[config.mk]
export PLATFORM = ihp-sg13g2
export DESIGN_NAME = fifo_wr_arbiter
export DESIGN_NICKNAME = d
export VERILOG_FILES = /design/src/rtl/fifo_wr_arbiter_pkg.sv /design/src/rtl/fifo_wr_arbiter_rr_arbiter.sv /design/src/rtl/fifo_wr_arbiter.sv
export SDC_FILE = /design/constraint.sdc
export NUM_CORES = 1
export LEC_CHECK = 0
export ABC_CLOCK_PERIOD_IN_PS = 1000
export BUFFER_PORTS_ARGS = -buffer_cell sg13g2_buf_2
export CAP_MARGIN = 5
export CORE_MARGIN = 17
export CORE_UTILIZATION = 42
export CTS_CLUSTER_DIAMETER = 40
export DETAILED_ROUTE_END_ITERATION = 8
export PLACE_DENSITY_LB_ADDON = 0.1
export REMOVE_ABC_BUFFERS = 1
export SYNTH_ARGS = -nofsm -noshare
export SYNTH_HDL_FRONTEND = slang
export SYNTH_SLANG_ARGS = --single-unit
[constraint.sdc]
create_clock -name wclk -period 1 [get_ports wclk]
set_input_delay 0 -clock wclk [delete_from_list [all_inputs] [get_ports wclk]]
set_output_delay 0 -clock wclk [all_outputs]
set_load 0.005 [all_outputs]
[src/rtl/fifo_wr_arbiter_pkg.sv]
// fifo_wr_arb_pkg
//   Shared types and width helpers for the FIFO write-side arbiter.
//   - fifo_wr_arb_state_e : sequencer states (INIT, IDLE, BURST)
//   - clog2_min1()        : ceil(log2(n)) clamped to a minimum of 1 bit
//   - GNT_W / BEAT_W      : widths for the default configuration
//                           (NREQ=4, MAX_BURST=4)
package fifo_wr_arb_pkg;

  typedef enum logic [1:0] {
    INIT  = 2'd0,
    IDLE  = 2'd1,
    BURST = 2'd2
  } fifo_wr_arb_state_e;

  function automatic int clog2_min1(input int n);
    return (n > 1) ? $clog2(n) : 1;
  endfunction

  localparam int NREQ_DEFAULT      = 4;
  localparam int MAX_BURST_DEFAULT = 4;
  localparam int GNT_W  = clog2_min1(NREQ_DEFAULT);
  localparam int BEAT_W = clog2_min1(MAX_BURST_DEFAULT + 1);

endpackage

[src/rtl/fifo_wr_arbiter_rr_arbiter.sv]
// rr_arbiter
//   Combinational round-robin picker. Selects the first asserted request
//   at or after ptr, wrapping modulo NREQ.
//   Ports:
//     req       in  NREQ   request vector
//     ptr       in  PTR_W  search start position (kept < NREQ by the caller)
//     gnt_id    out PTR_W  index of the winning request
//     gnt_valid out 1      any request asserted
module rr_arbiter #(
  parameter int NREQ  = 4,
  parameter int PTR_W = 2
) (
  input  logic [NREQ-1:0]  req,
  input  logic [PTR_W-1:0] ptr,
  output logic [PTR_W-1:0] gnt_id,
  output logic             gnt_valid
);

  function automatic int wrap_idx(input logic [PTR_W-1:0] p, input int k);
    int s;
    s = int'(p) + k;
    return (s >= NREQ) ? (s - NREQ) : s;
  endfunction

  // Scan from the farthest offset down to offset 0 so the closest
  // request to ptr is the last one written and therefore wins.
  always_comb begin
    gnt_id    = '0;
    gnt_valid = 1'b0;
    for (int k = NREQ - 1; k >= 0; k--) begin
      if (req[wrap_idx(ptr, k)]) begin
        gnt_id    = PTR_W'(wrap_idx(ptr, k));
        gnt_valid = 1'b1;
      end
    end
  end

endmodule

[src/rtl/fifo_wr_arbiter.sv]
// fifo_wr_arbiter
//   Shares the single asynchronous-FIFO write port among NREQ producers
//   using round-robin grants with bursts of at most MAX_BURST words, and
//   sequences the FIFO write-domain reset (wrst_n) after wrst.
//   Ports:
//     wclk       in   write clock
//     wrst       in   synchronous active-high reset
//     req_valid  in   NREQ        per-requester word valid
//     req_data   in   NREQ*DSIZE  requester i at [i*DSIZE +: DSIZE]
//     req_ready  out  NREQ        per-requester accept
//     wdata      out  DSIZE       FIFO write data
//     winc       out              FIFO write strobe
//     wrst_n     out              FIFO write reset, active-low, registered
//     wfull      in               FIFO full flag
//     grant_id   out  GNT bits    current/last granted requester
//     busy       out              high while in BURST
//     init_done  out              FIFO reset sequence complete
module fifo_wr_arbiter
  import fifo_wr_arb_pkg::*;
#(
  parameter int NREQ       = 4,
  parameter int DSIZE      = 8,
  parameter int MAX_BURST  = 4,
  parameter int RST_CYCLES = 4
) (
  input  logic                         wclk,
  input  logic                         wrst,
  input  logic [NREQ-1:0]              req_valid,
  input  logic [NREQ*DSIZE-1:0]        req_data,
  output logic [NREQ-1:0]              req_ready,
  output logic [DSIZE-1:0]             wdata,
  output logic                         winc,
  output logic                         wrst_n,
  input  logic                         wfull,
  output logic [clog2_min1(NREQ)-1:0]  grant_id,
  output logic                         busy,
  output logic                         init_done
);

  localparam int GW = clog2_min1(NREQ);
  localparam int BW = clog2_min1(MAX_BURST + 1);
  localparam int RW = clog2_min1(RST_CYCLES);

  fifo_wr_arb_state_e state_q, state_d;
  logic [RW-1:0]      rst_cnt_q, rst_cnt_d;
  logic               wrst_n_q, wrst_n_d;
  logic               init_done_q, init_done_d;
  logic [GW-1:0]      rr_ptr_q, rr_ptr_d;
  logic [GW-1:0]      grant_id_q, grant_id_d;
  logic [BW-1:0]      beat_cnt_q, beat_cnt_d;

  logic [GW-1:0]      pick_id;
  logic               pick_valid;
  logic               sel_valid;
  logic [DSIZE-1:0]   sel_data;
  logic [GW-1:0]      next_ptr;

  rr_arbiter #(
    .NREQ  (NREQ),
    .PTR_W (GW)
  ) u_rr (
    .req       (req_valid),
    .ptr       (rr_ptr_q),
    .gnt_id    (pick_id),
    .gnt_valid (pick_valid)
  );

  assign sel_valid = req_valid[grant_id_q];
  assign sel_data  = req_data[grant_id_q * DSIZE +: DSIZE];
  assign next_ptr  = (grant_id_q == GW'(NREQ - 1)) ? '0 : grant_id_q + 1'b1;

  // Transfer path: ready depends only on state and wfull, never on
  // req_valid, so producers may compute valid from ready without a loop.
  always_comb begin
    req_ready = '0;
    winc      = 1'b0;
    wdata     = sel_data;
    if (state_q == BURST) begin
      req_ready[grant_id_q] = ~wfull;
      winc                  = sel_valid & ~wfull;
    end
  end

  always_comb begin
    state_d     = state_q;
    rst_cnt_d   = rst_cnt_q;
    wrst_n_d    = wrst_n_q;
    init_done_d = init_done_q;
    rr_ptr_d    = rr_ptr_q;
    grant_id_d  = grant_id_q;
    beat_cnt_d  = beat_cnt_q;
    unique case (state_q)
      INIT: begin
        if (rst_cnt_q == RW'(RST_CYCLES - 1)) begin
          state_d     = IDLE;
          wrst_n_d    = 1'b1;
          init_done_d = 1'b1;
        end else begin
          rst_cnt_d = rst_cnt_q + 1'b1;
        end
      end
      IDLE: begin
        if (pick_valid) begin
          grant_id_d = pick_id;
          beat_cnt_d = '0;
          state_d    = BURST;
        end
      end
      BURST: begin
        if (winc) beat_cnt_d = beat_cnt_q + 1'b1;
        // A dropped valid releases the port even while stalled on wfull;
        // the final beat and the exit share one edge.
        if (!sel_valid || (winc && beat_cnt_q == BW'(MAX_BURST - 1))) begin
          state_d  = IDLE;
          rr_ptr_d = next_ptr;
        end
      end
      default: state_d = INIT;
    endcase
  end

  always_ff @(posedge wclk) begin
    if (wrst) begin
      state_q     <= INIT;
      rst_cnt_q   <= '0;
      wrst_n_q    <= 1'b0;
      init_done_q <= 1'b0;
      rr_ptr_q    <= '0;
      grant_id_q  <= '0;
      beat_cnt_q  <= '0;
    end else begin
      state_q     <= state_d;
      rst_cnt_q   <= rst_cnt_d;
      wrst_n_q    <= wrst_n_d;
      init_done_q <= init_done_d;
      rr_ptr_q    <= rr_ptr_d;
      grant_id_q  <= grant_id_d;
      beat_cnt_q  <= beat_cnt_d;
    end
  end

  assign wrst_n    = wrst_n_q;
  assign init_done = init_done_q;
  assign grant_id  = grant_id_q;
  assign busy      = (state_q == BURST);

endmodule

==> flow_metrics.tcl, run 1 <==
set metrics [dict create \
    vias 962 \
    synth_cells 102 \
    syn2layout_area_growth_pct 40.79 \
    start_util_pct 44.56 \
    ant_nets 0 \
    core_area_um2 3803 \
    cpPeakStageDelay_ns 0.25 \
    cts-buffers-inserted 3 \
    synth_mux_area_share_pct 21.31 \
    whs_ns 0.1397 \
    drv_fanout 0 \
    synth_area_leaders "dfrbpq_1 35%, mux4_1 20%, a21oi_1 6.4%, nand2_1 4.3%, nor2_1 4.3%" \
    synth.top_cell.area_share_pct 34.69 \
    ir_drop_mv 6.443 \
    clock_sink_count 12 \
    first_pass_iters 4 \
    synth_top_area_cell "dfrbpq_1" \
    clk_pin_slew_worst_paths_ns 0.07 \
    synth_comb_area_leader "simple AND/OR/NAND/NOR gates" \
    antennaDiodeCount 0 \
    finalMaxSlewViolations 0 \
    first_global_vias 927 \
    yosys_warnings 1 \
    grt_remaining_overflow 0 \
    fillers 205 \
    rsz0062_at_grt "yes" \
    fin_nets 219 \
    cts_root_buffer "buf_2" \
    synth_cell_types 29 \
    wirelength_um 4160 \
    powerDensity_nw_per_um2 435.9 \
    htreeDepth 1 \
    cpMaxStageDelayCell "mux4_1" \
    antenna_found_initial 0 \
    fmax_mhz 1049 \
    required_ns 1.06 \
    rows 16 \
    slew_headroom_pct 91.83 \
    cts_tree "done" \
    crit_fanout 4 \
    grt_pass1_wl_um 6026 \
    place_hpwl_um 3457 \
    worstPathCellList "mux4_1 > o21ai_1 > nand2_1 > mux2_1" \
    cts_max_path_buffers 2 \
    hold_class "primary input to flip-flop" \
    yosys_register_bits 12 \
    final_hold_viol_count 0 \
    worst_pin_slew_ns 0.2049 \
    nWellTaps 0 \
    detail_route.iter0.violations 105 \
    syn_avg_cell_area_um2 16.61 \
    dieHeight_um 97.52 \
    viasPerCell 5.404 \
    fin_skew_ns 0.0009160 \
    ys_seq_area_share_pct 34.69 \
    synth-simple-area-share_pct 24.41 \
    stdcell_area_um2 2386 \
    synth_commonest_cells "12 x a21oi_1, 12 x dfrbpq_1, 10 x nand2_1, 10 x nor2_1, 9 x mux4_1" \
    remaining_drc_errors 0 \
    die_area_um2 9510 \
    io_pins 57 \
    grt_usage_pct 6.009 \
    setup_viol 0 \
    die_w_um 97.52 \
    grt_max_degree 9 \
    synth_area_um2 1695 \
    synth_compound_area_share_pct 10.92 \
    placedInstanceArea_um2 2268 \
    synth-xor-area-share_pct 0.8566 \
    drv_cap 0 \
    setup.worst_path.start_class "flip-flop" \
    final_core_utilization_pct 62.74 \
    fin_crit_sh_pct 95.29 \
    portBuffers 56 \
    status "finished, final reports clean" \
    insertion_delay_ns 0.17 \
    drive_above_1_share_pct 40.45 \
    endpoint_kind "flip-flop" \
    min_period_ns 0.9529 \
    cp_data_arrival_time_ns 1.02 \
    wl_per_cell_um 23.37 \
    p_leak_nw 101.9 \
    ys.flop_type "dfrbpq_1" \
    crit_type "flip-flop to flip-flop" \
    place.gp.congestion 0.4590 \
]
[state kept, by name (all words and copies together) (netlist names)]
signal / cells
init_done: 1
beat_cnt_q: 3
state_q: 2
rst_cnt_q: 2
rr_ptr_q: 2
grant_id: 2
[critical path, delay by kind of cell, from the launching register on]
family / cells / cell delay (ns)
muxes: 2 / 0.40
DFF: 1 / 0.21
and+or+nand+nor: 1 / 0.13
AOI/OAI and AO/OA: 1 / 0.11
[cells in the final DEF (no fill, tap or decap), types with 2 or more instances in the layout]
| cell type | n |
|---|---|
| dfrbpq_1 | 10 |
| nand3b_1 | 2 |
| nor3_1 | 2 |
| buf_8 | 2 |
| buf_2 | 61 |
| tiehi | 12 |
| mux4_1 | 9 |
| nor4_1 | 2 |
| nand2b_1 | 4 |
| dfrbpq_2 | 2 |
| nand2_1 | 10 |
| a21oi_1 | 11 |
| and3_1 | 2 |
| inv_2 | 2 |
| o21ai_1 | 3 |
| buf_1 | 5 |
| nand3_1 | 5 |
| a22oi_1 | 2 |
| buf_4 | 2 |
| nor2_1 | 9 |
| nor2b_1 | 4 |
| inv_1 | 5 |
[cell type report]
class	count	area (um2)	area share, %
clock buffer	3	27.22	1.141
inverter	7	41.73	1.749
multi-input combinational	76	983.4	41.22
sequential	12	591.5	24.79
tie	12	87.09	3.650
timing repair buffer	68	655.0	27.45
[metal layers]
layer | vias up | wire (um) | global-route usage, %
Metal5 | - | 2 | 0
Metal3 | 22 | 1578 | 8.512
Metal1 | 524 | - | -
Metal2 | 414 | 2484 | 16.50
Metal4 | 2 | 94 | 0.1054
[final timing paths]
path                             start                        end  slack (ns)  cells past startpoint
max           grant_id[0]$_SDFFE_PP0P_   rr_ptr_q[0]$_SDFFE_PP0P_        0.05                      4
max reg2reg   grant_id[0]$_SDFFE_PP0P_   rr_ptr_q[0]$_SDFFE_PP0P_        0.05                      4
min                       req_valid[1]   grant_id[0]$_SDFFE_PP0P_        0.14                      4
min reg2reg  rst_cnt_q[1]$_SDFFE_PP0P_  rst_cnt_q[1]$_SDFFE_PP0P_        0.31                      2
[power breakdown]
group	internal, W	switching [W]	total, W
Sequential	0.000671	0.0000129	0.000684
Combinational	0.000112	0.0000769	0.000189
Clock	0.0000604	0.000106	0.000167
[what timing repair did]
item | CTS | global route
resized for setup | 3 | 10
endpoints found under the setup margin | 8 | 19
setup buffers | 0 | 2
hold buffers | 1 | 0
gates cloned | 0 | 0
endpoints found under the hold margin | 6 | 0
pin swaps | 0 | 1
[metrics by stage]
| step | total power, W | setup slack [ns] | cells | setup TNS [ns] |
|---|---|---|---|---|
| global placement | 0.0008720 | 0.09782 | 172 | 0 |
| finish | 0.001040 | 0.04709 | 178 | 0 |
| global route | 0.001083 | -0.02703 | 178 | -0.04151 |
| detailed placement | 0.0008762 | 0.07399 | 172 | 0 |
| CTS | 0.001036 | 0.003254 | 176 | 0 |
| floorplan | 0.0007758 | -0.1926 | 107 | -1.017 |
[kinds of logic after synthesis]
group	count (synthesis)
buffers and inverters	13
multiplexers	10
flip-flops	12
AND/OR/NAND/NOR	46
other	1
XOR/XNOR	1
AO/OA/AOI/OAI	19
(Power assumes the default switching activity.)
==> run 2, diff against run 1 <==
Settings changed: RECOVER_POWER set to 25.
==> flow_metrics.tcl, run 2 (same netlist as run 1, synthesis figures left out) <==
set metrics [dict create \
    status "finished, final reports clean" \
    detail_route.iter0.violations 106 \
    die_w_um 97.52 \
    hold_class "primary input to flip-flop" \
    switching_share_pct 18.88 \
    critPathTopFamily "multiplexers" \
    fillers 207 \
    largest_register_ffs 3 \
    endpoint_kind "flip-flop" \
    place_hpwl_um 3457 \
    antenna_found_initial 0 \
    slew_headroom_pct 91.83 \
    worst_pin_slew_ns 0.2049 \
    powerDensity_nw_per_um2 436.0 \
    io_pins 57 \
    final_common_cell "buf_2" \
    viasPerCell 5.393 \
    insertion_delay_ns 0.17 \
    fin_cells 178 \
    grt_usage_pct 6.009 \
    first_global_vias 927 \
    cp_data_arrival_time_ns 1.02 \
    crit_cells 4 \
    clock_sink_count 12 \
    intPower_w 0.0008425 \
    register_area_um2 591.5 \
    wl_per_cell_um 23.37 \
    p_switching_w 0.0001961 \
    crit_fanout 4 \
    dieHeight_um 97.52 \
    cts-buffers-inserted 3 \
    finalMaxSlewViolations 0 \
    syn2layout_area_growth_pct 40.58 \
    ir_drop_mv 6.443 \
    final_hold_viol_count 0 \
    pwr-share-clk_pct 16.1 \
    place.gp.congestion 0.4590 \
    core_area_um2 3803 \
    start_util_pct 44.56 \
    ant_nets 0 \
    rsz0062_at_grt "yes" \
    r2r_cells 4 \
    dpl_worst_slack_ns 0.07399 \
    clk_pin_slew_worst_paths_ns 0.07 \
    setup.worst_path.start_class "flip-flop" \
    rows 16 \
    die_area_um2 9510 \
    min_path_cells 4 \
    final_cell_mix "59 x buf_2, 12 x tiehi, 11 x a21oi_1" \
    fmax_mhz 1049 \
    cpPeakStageDelay_ns 0.25 \
    crit_type "flip-flop to flip-flop" \
    portBuffers 56 \
    cp.buffers_inverters 0 \
    p_leak_nw 101.7 \
    regMostFlops "beat_cnt_q" \
    drv_fanout 0 \
    worstPathCellList "mux4_1 > o21ai_1 > nand2_1 > mux2_1" \
    placed_cells 172 \
    required_ns 1.06 \
    remaining_drc_errors 0 \
    grt_remaining_overflow 0 \
    sequentialPowerShare_pct 65.8 \
    grt_max_degree 9 \
    cts_max_path_buffers 2 \
    vias 960 \
    htreeDepth 1 \
    multi_input_area_um2 983.4 \
    setup_viol 0 \
    cts_root_buffer "buf_2" \
    antennaDiodeCount 0 \
    first_pass_iters 4 \
    grt_pass1_wl_um 6026 \
    layout_setup_ws_ns 0.04709 \
    wirelength_um 4160 \
    cts_tree "done" \
    nWellTaps 0 \
    fin_crit_sh_pct 95.29 \
    min_period_ns 0.9529 \
    p_total_w 0.001039 \
    drive_above_1_share_pct 39.33 \
    drv_cap 0 \
    cpMaxStageDelayCell "mux4_1" \
    fin_skew_ns 0.0009139 \
    combPwrFrac_pct 18.1 \
    fin_nets 219 \
]
-- run 2: stage by stage --
step	TNS, ns	utilization [%]	hold WS, ns	area, um2
floorplan	-1.017	-	0.03049	1691
global placement	0	59.64	0.1754	2268
detailed placement	0	59.64	0.1758	2268
CTS	0	61.02	0.1269	2321
global route	-0.04151	62.64	0.1469	2382
finish	0	62.64	0.1397	2382
-- run 2: timing repair --
item / CTS / global route
gates resized for setup: 3 / 10
hold buffers: 1 / 0
gates cloned: 0 / 0
pin swaps: 0 / 1
hold endpoints to repair: 6 / 0
setup endpoints to repair: 8 / 19
setup buffers: 0 / 2
-- run 2: power by group through the flow --
stage	logic [W]	registers [W]	clock network (W)
floorplan	0.0000770	0.000699	0
global route	0.000205	0.000684	0.000193
CTS	0.000183	0.000682	0.000171
finish	0.000188	0.000684	0.000167
global placement	0.000176	0.000696	0
detailed placement	0.000179	0.000697	0
-- run 2: final cells by class --
type / instances / share of cell area [%]
Multi-Input combinational cell: 76 / 41.28
Tie cell: 12 / 3.656
Sequential cell: 12 / 24.83
Inverter: 7 / 1.752
Timing Repair Buffer: 68 / 27.34
Clock buffer: 3 / 1.142
-- run 2: path summary, 6_finish.rpt --
check,from,end,slack (ns)
worst max-delay path,grant_id[0]$_SDFFE_PP0P_,rr_ptr_q[0]$_SDFFE_PP0P_,0.05
worst min-delay path,req_valid[1],grant_id[0]$_SDFFE_PP0P_,0.14
worst max register to register,grant_id[0]$_SDFFE_PP0P_,rr_ptr_q[0]$_SDFFE_PP0P_,0.05
worst min register to register,init_done$_SDFFE_PP0P_,init_done$_SDFFE_PP0P_,0.31
-- run 2: routing by layer --
layer   share of wire (%)  routed length (um)  global-route usage, %
Metal4                2.3                  94                 0.1054
Metal2                 60                2485                  16.50
Metal5              0.048                   2                      0
Metal3                 38                1578                  8.512
-- run 2: tightest hold or removal path, stage by stage --
cell and delay [ns]:
buf_2 0.08, a21oi_1 0.05, or4_1 0.09, a21oi_1 0.07
